## config.mk

```make
export PLATFORM = ihp-sg13g2
export DESIGN_NAME = control_unit
export DESIGN_NICKNAME = d
export VERILOG_FILES = /design/src/rtl/control_unit.sv
export SDC_FILE = /design/constraint.sdc
export NUM_CORES = 1
export LEC_CHECK = 0
export ABC_AREA = 0
export ABC_CLOCK_PERIOD_IN_PS = 1350
export BUFFER_PORTS_ARGS = -buffer_cell sg13g2_buf_4
export CORE_UTILIZATION = 40
export DETAILED_ROUTE_END_ITERATION = 10
export SYNTH_ARGS = -nofsm -noshare
export SYNTH_HDL_FRONTEND = slang
export SYNTH_SLANG_ARGS = --single-unit
```

## constraint.sdc

```tcl
create_clock -name clk -period 1.35 [get_ports clk]
set_input_delay 0.0675 -clock clk [delete_from_list [all_inputs] [get_ports clk]]
set_output_delay 0.0675 -clock clk [all_outputs]
set_load 0.02 [all_outputs]
```

## src/rtl/control_unit.sv

```systemverilog
// control_unit: ID-stage instruction decode plus hazard control for data_path.
// A 4-bit opcode is decoded combinationally into the cu_* control word.
// A registered FSM and a shifting destination scoreboard replace the control
// word with a bubble on RAW hazards, during the branch resolve window and
// after HALT. They also drive stall/flush for the PC and the IF/ID register.
module control_unit #(
    parameter int unsigned BR_BUBBLES = 3,
    parameter int unsigned SB_DEPTH   = 3
) (
    input  logic        clk,
    input  logic        rst_n,
    input  logic [3:0]  id_opcode,
    input  logic [2:0]  id_src1,
    input  logic [2:0]  id_src2,
    input  logic [2:0]  id_dest,
    input  logic        m_branch_en,
    output logic        cu_reg_load,
    output logic        cu_alu_sel_b,
    output logic [10:0] cu_alu_opcode,
    output logic        cu_dm_wea,
    output logic        cu_reg_data_loc,
    output logic [1:0]  cu_branch,
    output logic        cu_stall,
    output logic        cu_flush,
    output logic        halted
);

    localparam int unsigned CNT_W = (BR_BUBBLES > 1) ? $clog2(BR_BUBBLES) : 1;

    // Opcode map
    localparam logic [3:0] OP_NOP  = 4'h0;
    localparam logic [3:0] OP_ADD  = 4'h1;
    localparam logic [3:0] OP_SUB  = 4'h2;
    localparam logic [3:0] OP_AND  = 4'h3;
    localparam logic [3:0] OP_OR   = 4'h4;
    localparam logic [3:0] OP_XOR  = 4'h5;
    localparam logic [3:0] OP_NOT  = 4'h6;
    localparam logic [3:0] OP_SLA  = 4'h7;
    localparam logic [3:0] OP_SRA  = 4'h8;
    localparam logic [3:0] OP_LI   = 4'h9;
    localparam logic [3:0] OP_LW   = 4'hA;
    localparam logic [3:0] OP_SW   = 4'hB;
    localparam logic [3:0] OP_BIZ  = 4'hC;
    localparam logic [3:0] OP_BNZ  = 4'hD;
    localparam logic [3:0] OP_JMP  = 4'hE;
    localparam logic [3:0] OP_HALT = 4'hF;

    // One-hot ALU operation bits
    localparam logic [10:0] ALU_ADD   = 11'h001;
    localparam logic [10:0] ALU_SUB   = 11'h002;
    localparam logic [10:0] ALU_AND   = 11'h004;
    localparam logic [10:0] ALU_OR    = 11'h008;
    localparam logic [10:0] ALU_XOR   = 11'h010;
    localparam logic [10:0] ALU_NOT   = 11'h020;
    localparam logic [10:0] ALU_SLA   = 11'h040;
    localparam logic [10:0] ALU_SRA   = 11'h080;
    localparam logic [10:0] ALU_PASSB = 11'h100;

    typedef enum logic [1:0] {
        S_RUN     = 2'd0,
        S_BR_WAIT = 2'd1,
        S_HALTED  = 2'd2
    } state_t;

    state_t                     state;
    logic [CNT_W-1:0]           cnt;
    logic [SB_DEPTH-1:0]        sb_valid;
    logic [SB_DEPTH-1:0][2:0]   sb_dest;

    // Decoded control word of the ID instruction, before bubble insertion
    logic        dec_reg_load;
    logic        dec_alu_sel_b;
    logic [10:0] dec_alu_opcode;
    logic        dec_dm_wea;
    logic        dec_reg_data_loc;
    logic [1:0]  dec_branch;
    logic        dec_is_branch;
    logic        dec_is_halt;
    logic        use_src1;
    logic        use_src2;

    logic        hazard;
    logic        issue;

    // Opcode decode into control word and source-usage flags
    always_comb begin
        dec_reg_load     = 1'b0;
        dec_alu_sel_b    = 1'b0;
        dec_alu_opcode   = '0;
        dec_dm_wea       = 1'b0;
        dec_reg_data_loc = 1'b0;
        dec_branch       = 2'b00;
        dec_is_branch    = 1'b0;
        dec_is_halt      = 1'b0;
        use_src1         = 1'b0;
        use_src2         = 1'b0;
        unique case (id_opcode)
            OP_NOP: ;
            OP_ADD, OP_SUB, OP_AND, OP_OR, OP_XOR, OP_SLA, OP_SRA: begin
                dec_reg_load = 1'b1;
                use_src1     = 1'b1;
                use_src2     = 1'b1;
                unique case (id_opcode)
                    OP_ADD:  dec_alu_opcode = ALU_ADD;
                    OP_SUB:  dec_alu_opcode = ALU_SUB;
                    OP_AND:  dec_alu_opcode = ALU_AND;
                    OP_OR:   dec_alu_opcode = ALU_OR;
                    OP_XOR:  dec_alu_opcode = ALU_XOR;
                    OP_SLA:  dec_alu_opcode = ALU_SLA;
                    default: dec_alu_opcode = ALU_SRA;
                endcase
            end
            OP_NOT: begin
                dec_reg_load   = 1'b1;
                dec_alu_opcode = ALU_NOT;
                use_src1       = 1'b1;
            end
            OP_LI: begin
                dec_reg_load   = 1'b1;
                dec_alu_sel_b  = 1'b1;
                dec_alu_opcode = ALU_PASSB;
            end
            OP_LW: begin
                dec_reg_load     = 1'b1;
                dec_alu_sel_b    = 1'b1;
                dec_alu_opcode   = ALU_ADD;
                dec_reg_data_loc = 1'b1;
                use_src1         = 1'b1;
            end
            OP_SW: begin
                dec_alu_sel_b  = 1'b1;
                dec_alu_opcode = ALU_ADD;
                dec_dm_wea     = 1'b1;
                use_src1       = 1'b1;
                use_src2       = 1'b1;
            end
            OP_BIZ, OP_BNZ: begin
                dec_alu_opcode = ALU_SUB;
                dec_branch     = (id_opcode == OP_BIZ) ? 2'b01 : 2'b10;
                dec_is_branch  = 1'b1;
                use_src1       = 1'b1;
            end
            OP_JMP: begin
                dec_branch    = 2'b11;
                dec_is_branch = 1'b1;
            end
            OP_HALT: dec_is_halt = 1'b1;
            default: ;
        endcase
    end

    // RAW check of used sources against every valid in-flight destination
    always_comb begin
        hazard = 1'b0;
        for (int unsigned i = 0; i < SB_DEPTH; i++) begin
            if (sb_valid[i] &&
                ((use_src1 && (sb_dest[i] == id_src1)) ||
                 (use_src2 && (sb_dest[i] == id_src2)))) begin
                hazard = 1'b1;
            end
        end
    end

    assign issue = (state == S_RUN) && !hazard;

    // Bubble insertion and pipeline hold/squash control
    always_comb begin
        cu_reg_load     = 1'b0;
        cu_alu_sel_b    = 1'b0;
        cu_alu_opcode   = '0;
        cu_dm_wea       = 1'b0;
        cu_reg_data_loc = 1'b0;
        cu_branch       = 2'b00;
        cu_stall        = 1'b0;
        cu_flush        = 1'b0;
        if (issue) begin
            cu_reg_load     = dec_reg_load;
            cu_alu_sel_b    = dec_alu_sel_b;
            cu_alu_opcode   = dec_alu_opcode;
            cu_dm_wea       = dec_dm_wea;
            cu_reg_data_loc = dec_reg_data_loc;
            cu_branch       = dec_branch;
            // The branch issue cycle already holds the fetch of its successor
            cu_stall        = dec_is_branch;
        end else begin
            cu_stall = 1'b1;
        end
        cu_flush = (state == S_BR_WAIT) && m_branch_en;
    end

    // FSM, branch bubble counter, halted flag and destination scoreboard
    always_ff @(posedge clk) begin
        if (!rst_n) begin
            state    <= S_RUN;
            cnt      <= '0;
            sb_valid <= '0;
            sb_dest  <= '0;
            halted   <= 1'b0;
        end else begin
            for (int unsigned i = SB_DEPTH - 1; i > 0; i--) begin
                sb_valid[i] <= sb_valid[i-1];
                sb_dest[i]  <= sb_dest[i-1];
            end
            sb_valid[0] <= issue && dec_reg_load;
            sb_dest[0]  <= id_dest;

            unique case (state)
                S_RUN: begin
                    if (issue && dec_is_branch) begin
                        state <= S_BR_WAIT;
                        cnt   <= CNT_W'(BR_BUBBLES - 1);
                    end else if (issue && dec_is_halt) begin
                        state  <= S_HALTED;
                        halted <= 1'b1;
                    end
                end
                S_BR_WAIT: begin
                    if (cnt == '0) begin
                        state <= S_RUN;
                    end else begin
                        cnt <= cnt - 1'b1;
                    end
                end
                S_HALTED: halted <= 1'b1;
                default:  state <= S_RUN;
            endcase
        end
    end

endmodule

```

# Word-level counts from Yosys, hierarchy flattened
# Index checks and enable logic that the tools add are counted.
[totals]
regBits = 17
in_bits = 16
output_inout_bits = 20
[op_classes]
addsub = 1
n_eq_ne = 29
muxes = 32
bitwise_logic = 1
n_reduce_logical = 33
[op_table]
columns = ["op", "count"]
rows = [
  ["$pmux 8 s6", 1],
  ["$pmux 9 s5", 1],
  ["$eq 4x4->1 const B", 8],
  ["$eq 3x3->1", 6],
  ["$mux 1", 18],
  ["$eq 4x3->1 const B", 4],
  ["$logic_and 1x1->1", 14],
  ["$mux 2", 7],
  ["$reduce_or 12->1", 1],
  ["$mux 11", 1],
  ["$reduce_or 10->1", 1],
  ["$reduce_and 3->1", 3],
  ["$eq 4x2->1 const B", 2],
  ["$pmux 2 s2", 2],
  ["$reduce_or 8->1", 1],
  ["$reduce_or 7->1", 1],
  ["$ne 2x1->1 const B", 3],
  ["$pmux 2 s3", 1],
  ["$reduce_or 3->1", 2],
  ["$eq 4x1->1 const B", 1],
  ["$logic_not 2->1", 2],
  ["$ne 2x2->1 const B", 2],
  ["$reduce_bool 2->1", 2],
  ["$reduce_or 2->1", 2],
  ["other kinds (8)", 10],
]

# Longest topological paths before layout
[depth]
depth_word = 15
mapped_depth = 8

# Worst setup path before layout
# OpenSTA, ideal clock, no wires.
[synth_timing]
kind = "register to output"
from = "register sb_dest[2] (netlist name)"
to = "output cu_stall"
arrival_time_ns = 0.966
required_time_ns = 1.283
setup_slack_ns = 0.317
stages_incl_launch_ff = 8
n_path_buf = 2
cell_sequence = "dfrbpq_1 xnor2_1 nand4_1 nand3_1 a221oi_1 buf_4 buf_8 nand3_1"
[synth_between]
elab_chain_len = 10
word_cells_on_any_way = 12
[synth_lines]
columns = ["element", "line_no", "text"]
rows = [
  ["start, declared", "68", "logic [SB_DEPTH-1:0][2:0] sb_dest;"],
  ["start signal, assigned by index", "202", "sb_dest[i] <= sb_dest[i-1];"],
  ["$eq 3x3->1 (on tied branches)", "157, 158", ""],
  ["$logic_and 1x1->1 (on tied branches)", "157, 158", ""],
  ["$logic_or 1x1->1 *", "157", "((use_src1 && (sb_dest[i] == id_src1)) ||"],
  ["$logic_and 1x1->1 *", "156", "if (sb_valid[i] &&"],
  ["$mux 1 * (3 in a row)", "156", ""],
  ["$logic_not 1->1 *", "164", "assign issue = (state == S_RUN) && !hazard;"],
  ["$logic_and 1x1->1 *", "164", ""],
  ["$mux 1 *", "176", "if (issue) begin"],
  ["end, declared", "23", "output logic cu_stall,"],
]
# Mark *: on every way between the ends. The rest lies on a longest branch, timed or not.

# Worst setup path in the final report
[layout_timing]
from = "register sb_dest[2] (netlist name)"
to = "output cu_branch[1]"
[layout_between]
elab_chain_len = 10
word_cells_on_any_way = 12
[layout_lines]
columns = ["element", "line_no", "text"]
rows = [
  ["$eq 3x3->1 (on tied branches)", "157, 158", ""],
  ["$logic_and 1x1->1 (on tied branches)", "157, 158", ""],
  ["$logic_or 1x1->1 *", "157", ""],
  ["$logic_and 1x1->1 *", "156", ""],
  ["$mux 1 * (3 in a row)", "156", ""],
  ["$logic_not 1->1 *", "164", ""],
  ["$logic_and 1x1->1 *", "164", ""],
  ["$mux 2 *", "176", ""],
  ["end, declared", "22", "output logic [1:0] cu_branch,"],
]
# Marks and branches as above.

==> flow_metrics.env <==
export IMPL_crit_slowest_cell="dfrbpq_2"
export IMPL_dp_cells=191
export IMPL_place_hpwl_mm=3.69
export IMPL_numPortBuffers=33
export IMPL_drc_errors=0
export IMPL_path_common_cell="buf_8"
export IMPL_start_kind="flop"
export IMPL_numCtsBuffers=5
export IMPL_cap_violations=0
export IMPL_dpl_cell_area_um2=2740
export IMPL_vias=1087
export IMPL_p_leak_uw=0.165
export IMPL_yosys_area_top_type="dfrbpq_1"
export IMPL_cp_required_ps=1280
export IMPL_postRouteWirelength_mm=4.48
export IMPL_vdd_ir_drop_max_uv=2050
export IMPL_syn_avg_cell_area_um2=15.9
export IMPL_finalPower_uw=1230
export IMPL_die_w_um=109
export IMPL_finalCritPeriodShare=1.02
export IMPL_antennaDiodeCount=0
export IMPL_status="finished, violations left"
export IMPL_synth_warnings=1
export IMPL_filler_cell_count=289
export IMPL_dieArea_um2=12000
export IMPL_nets=224
export IMPL_synthCells=139
export IMPL_grt_pass1_vias=1142
export IMPL_synthFlopType="dfrbpq_1"
export IMPL_row_count=19
export IMPL_hp_class="primary input to flop"
export IMPL_cpPeakStageDelay_ps=200
export IMPL_crit_family="simple AND/OR/NAND/NOR gates"
export IMPL_cts_htree_levels=2
export IMPL_yosys_top_cells_area="dfrbpq_1 38%, xnor2_1 12%, and3_1 8.6%, and2_1 5.7%, nor2_1 3.6%"
export IMPL_r2r_setup_slack_ps=50
export IMPL_design_area_um2=3060
export IMPL_ys_seq_area_frac=0.377
export IMPL_root_buffer="buf_4"
export IMPL_layout_setup_ws_ps=-25.7
export IMPL_drv_fanout=0
export IMPL_antenna_found_initial=0
export IMPL_nWellTaps=0
export IMPL_core_um2=5310
export IMPL_endpoint_kind="primary output"
export IMPL_setup_viol=11
export IMPL_grt_max_degree=9
export IMPL_ys_seq_elements=17
export IMPL_vias_per_cell=5.20
export IMPL_die_h_um=109
export IMPL_fin_skew_ps=1.99
export IMPL_p_per_area_nw_per_um2=403
export IMPL_ctsHoldBuffers=0
export IMPL_cts_tree="built"
export IMPL_rsz0062_at_grt="true"
export IMPL_wl_per_cell_um=21.4
export IMPL_multi_input_area_um2=1190
export IMPL_cts_buffer_depth=2
export IMPL_final_util=0.577
export IMPL_worst_r2r_path_depth=11
export IMPL_syn_to_final_growth_pct=38.4
export IMPL_setup_worst_path_class="flop to primary output"
export IMPL_final_cells=209
export IMPL_synth_top_cell_area_share=0.377
export IMPL_critical_path_max_fanout=5
export IMPL_clkLatencyLatePin_ps=180
export IMPL_ant_nets=0
export IMPL_grt_pass1_wl_mm=7.29
export IMPL_holdPathStages=2
export IMPL_dr_pass1_iters=4
export IMPL_synth_cell_types=28
export IMPL_syn_area_um2=2210
export IMPL_hold_path_end="sb_dest[0]$_SDFF_PN0_"
export IMPL_worstMarginPinSlew_ps=175
export IMPL_start_util=0.417
export IMPL_io_pins=36
export IMPL_relSlewSlack=0.930
export IMPL_crit_chain="xnor2_1 > nand4_1 > nand3_1 > a221oi_1 > buf_2 > buf_8 > and4_1 > buf_8"
export IMPL_max_freq_mhz=727
export IMPL_cp_data_arrival_time_ps=1310
export IMPL_register_area_um2=846
export IMPL_drtIter0Drc=81
export IMPL_gp_congestion=0.516
export IMPL_violations="negative setup slack"
export IMPL_cts_sinks=17
export IMPL_crit_buf_inv=3
export IMPL_drive_gt1_frac=0.287
export IMPL_hold_viol_final=0
export IMPL_clk_pin_slew_ps=40
export IMPL_r2r_end="cnt[0]$_SDFFE_PN0P_"
export IMPL_overflow=0
export IMPL_worstHoldStart="id_dest[0]"
export IMPL_r2r_start="sb_dest[2]$_SDFF_PN0_"
export IMPL_fin_crit_ps=1380
export IMPL_grtUsageTotal=0.0552
export IMPL_slew_violations=0
worst max-delay path by stage:
stage                                from          endpoint  slack (ps)  cells past startpoint
floorplan           sb_dest[2]$_SDFF_PN0_          cu_stall         320                      7
global placement    sb_dest[2]$_SDFF_PN0_  cu_alu_opcode[7]         120                      8
detailed placement  sb_dest[2]$_SDFF_PN0_  cu_alu_opcode[5]          60                      8
CTS                 sb_dest[6]$_SDFF_PN0_      cu_branch[1]         -40                      8
global route        sb_dest[2]$_SDFF_PN0_          cu_stall        -120                      9
finish              sb_dest[2]$_SDFF_PN0_      cu_branch[1]         -30                      8
synth_stat cells, types with 2 or more instances:
library cell,instances
xnor2_1,18
dfrbpq_1,17
and3_1,15
and2_1,14
nor2_1,11
nor3_1,7
nand4_1,6
buf_1,5
nand2_1,5
a21o_1,4
a21oi_1,4
o21ai_1,4
buf_8,3
inv_1,3
nand2b_1,3
nand2b_2,3
nand3_1,3
a221oi_1,2
and4_1,2
or3_1,2
registers in the layout (all words and copies together), names as in the netlist:
register  flops
cnt           2
state         2
sb_dest       9
halted        1
sb_valid      3
metal layers:
metal   track usage  vias to the layer above  routed length (um)
Metal2        0.164                      474                2730
Metal4            0                        0                  18
Metal3       0.0701                        9                1730
Metal5            0                        -                   0
Metal1            -                      604                   -
report_power, final:
part	switching (uW)	total (uW)	internal, uW
Sequential	12.2	723	711
Combinational	115	248	133
Clock	119	262	142
Total	246	1230	987
repair_timing:
item | 4_1_cts | 5_1_grt
setup buffers | 11 | 3
pin swaps | 7 | 12
gates cloned | 0 | 0
setup endpoints to repair | 13 | 20
gates resized for setup | 14 | 14
cells by family after synthesis:
| kind of cell | Yosys count | synth area share |
|---|---|---|
| and+or+nand+nor | 75 | 0.347 |
| xor gates and xnor gates | 18 | 0.118 |
| DFF | 17 | 0.377 |
| buffers and inverters | 13 | 0.0829 |
| AOI/OAI and AO/OA | 14 | 0.0689 |
| other | 2 | 0.00656 |
stage by stage:
step	worst slack [ps]	setup TNS (ps)	hold slack, ps
global route	-124	-1450	21.1
detailed placement	59.4	0	225
floorplan	317	0	159
global placement	124	0	223
CTS	-36.1	-219	27.0
finish	-25.7	-105	33.9
worst register-to-register path, stage by stage (launching register included):
cell and delay [ps]:
dfrbpq_2 200, xnor2_1 110, nand4_1 120, nand3_1 90, buf_1 80, buf_2 60
buf_1 60, buf_1 60, buf_1 60, buf_1 60, a21o_1 150, a21o_1 120
placed cells by master, fill, tap and decap left out, types with 2 or more instances in the layout:
| master | synthesis | routed |
|---|---|---|
| xnor2_1 | 18 | 18 |
| nor2_1 | 11 | 11 |
| a21oi_1 | 4 | 2 |
| buf_2 | 0 | 5 |
| o21ai_1 | 4 | 4 |
| buf_8 | 3 | 13 |
| dfrbpq_1 | 17 | 10 |
| or3_1 | 2 | 2 |
| nand2_1 | 5 | 5 |
| and4_1 | 2 | 2 |
| a221oi_1 | 2 | 2 |
| inv_1 | 3 | 6 |
| a21o_1 | 4 | 4 |
| buf_4 | 1 | 27 |
| nand2b_2 | 3 | 3 |
| buf_1 | 5 | 15 |
| tielo | 1 | 2 |
| dfrbpq_2 | 0 | 7 |
| nand3_1 | 3 | 3 |
| tiehi | 1 | 17 |
| a21oi_2 | 0 | 2 |
| and2_1 | 14 | 14 |
| nor3_1 | 7 | 7 |
| nand2b_1 | 3 | 3 |
| and3_1 | 15 | 15 |
| nand4_1 | 6 | 6 |
final cells by class:
class	instances	share of cell area
Clock buffer	5	0.0237
Clock inverter	3	0.00533
Inverter	3	0.00533
Multi-Input combinational cell	107	0.389
Sequential cell	17	0.276
Tie cell	19	0.0451
Timing Repair Buffer	55	0.255
No activity file was read; power rests on OpenSTA's default activity.
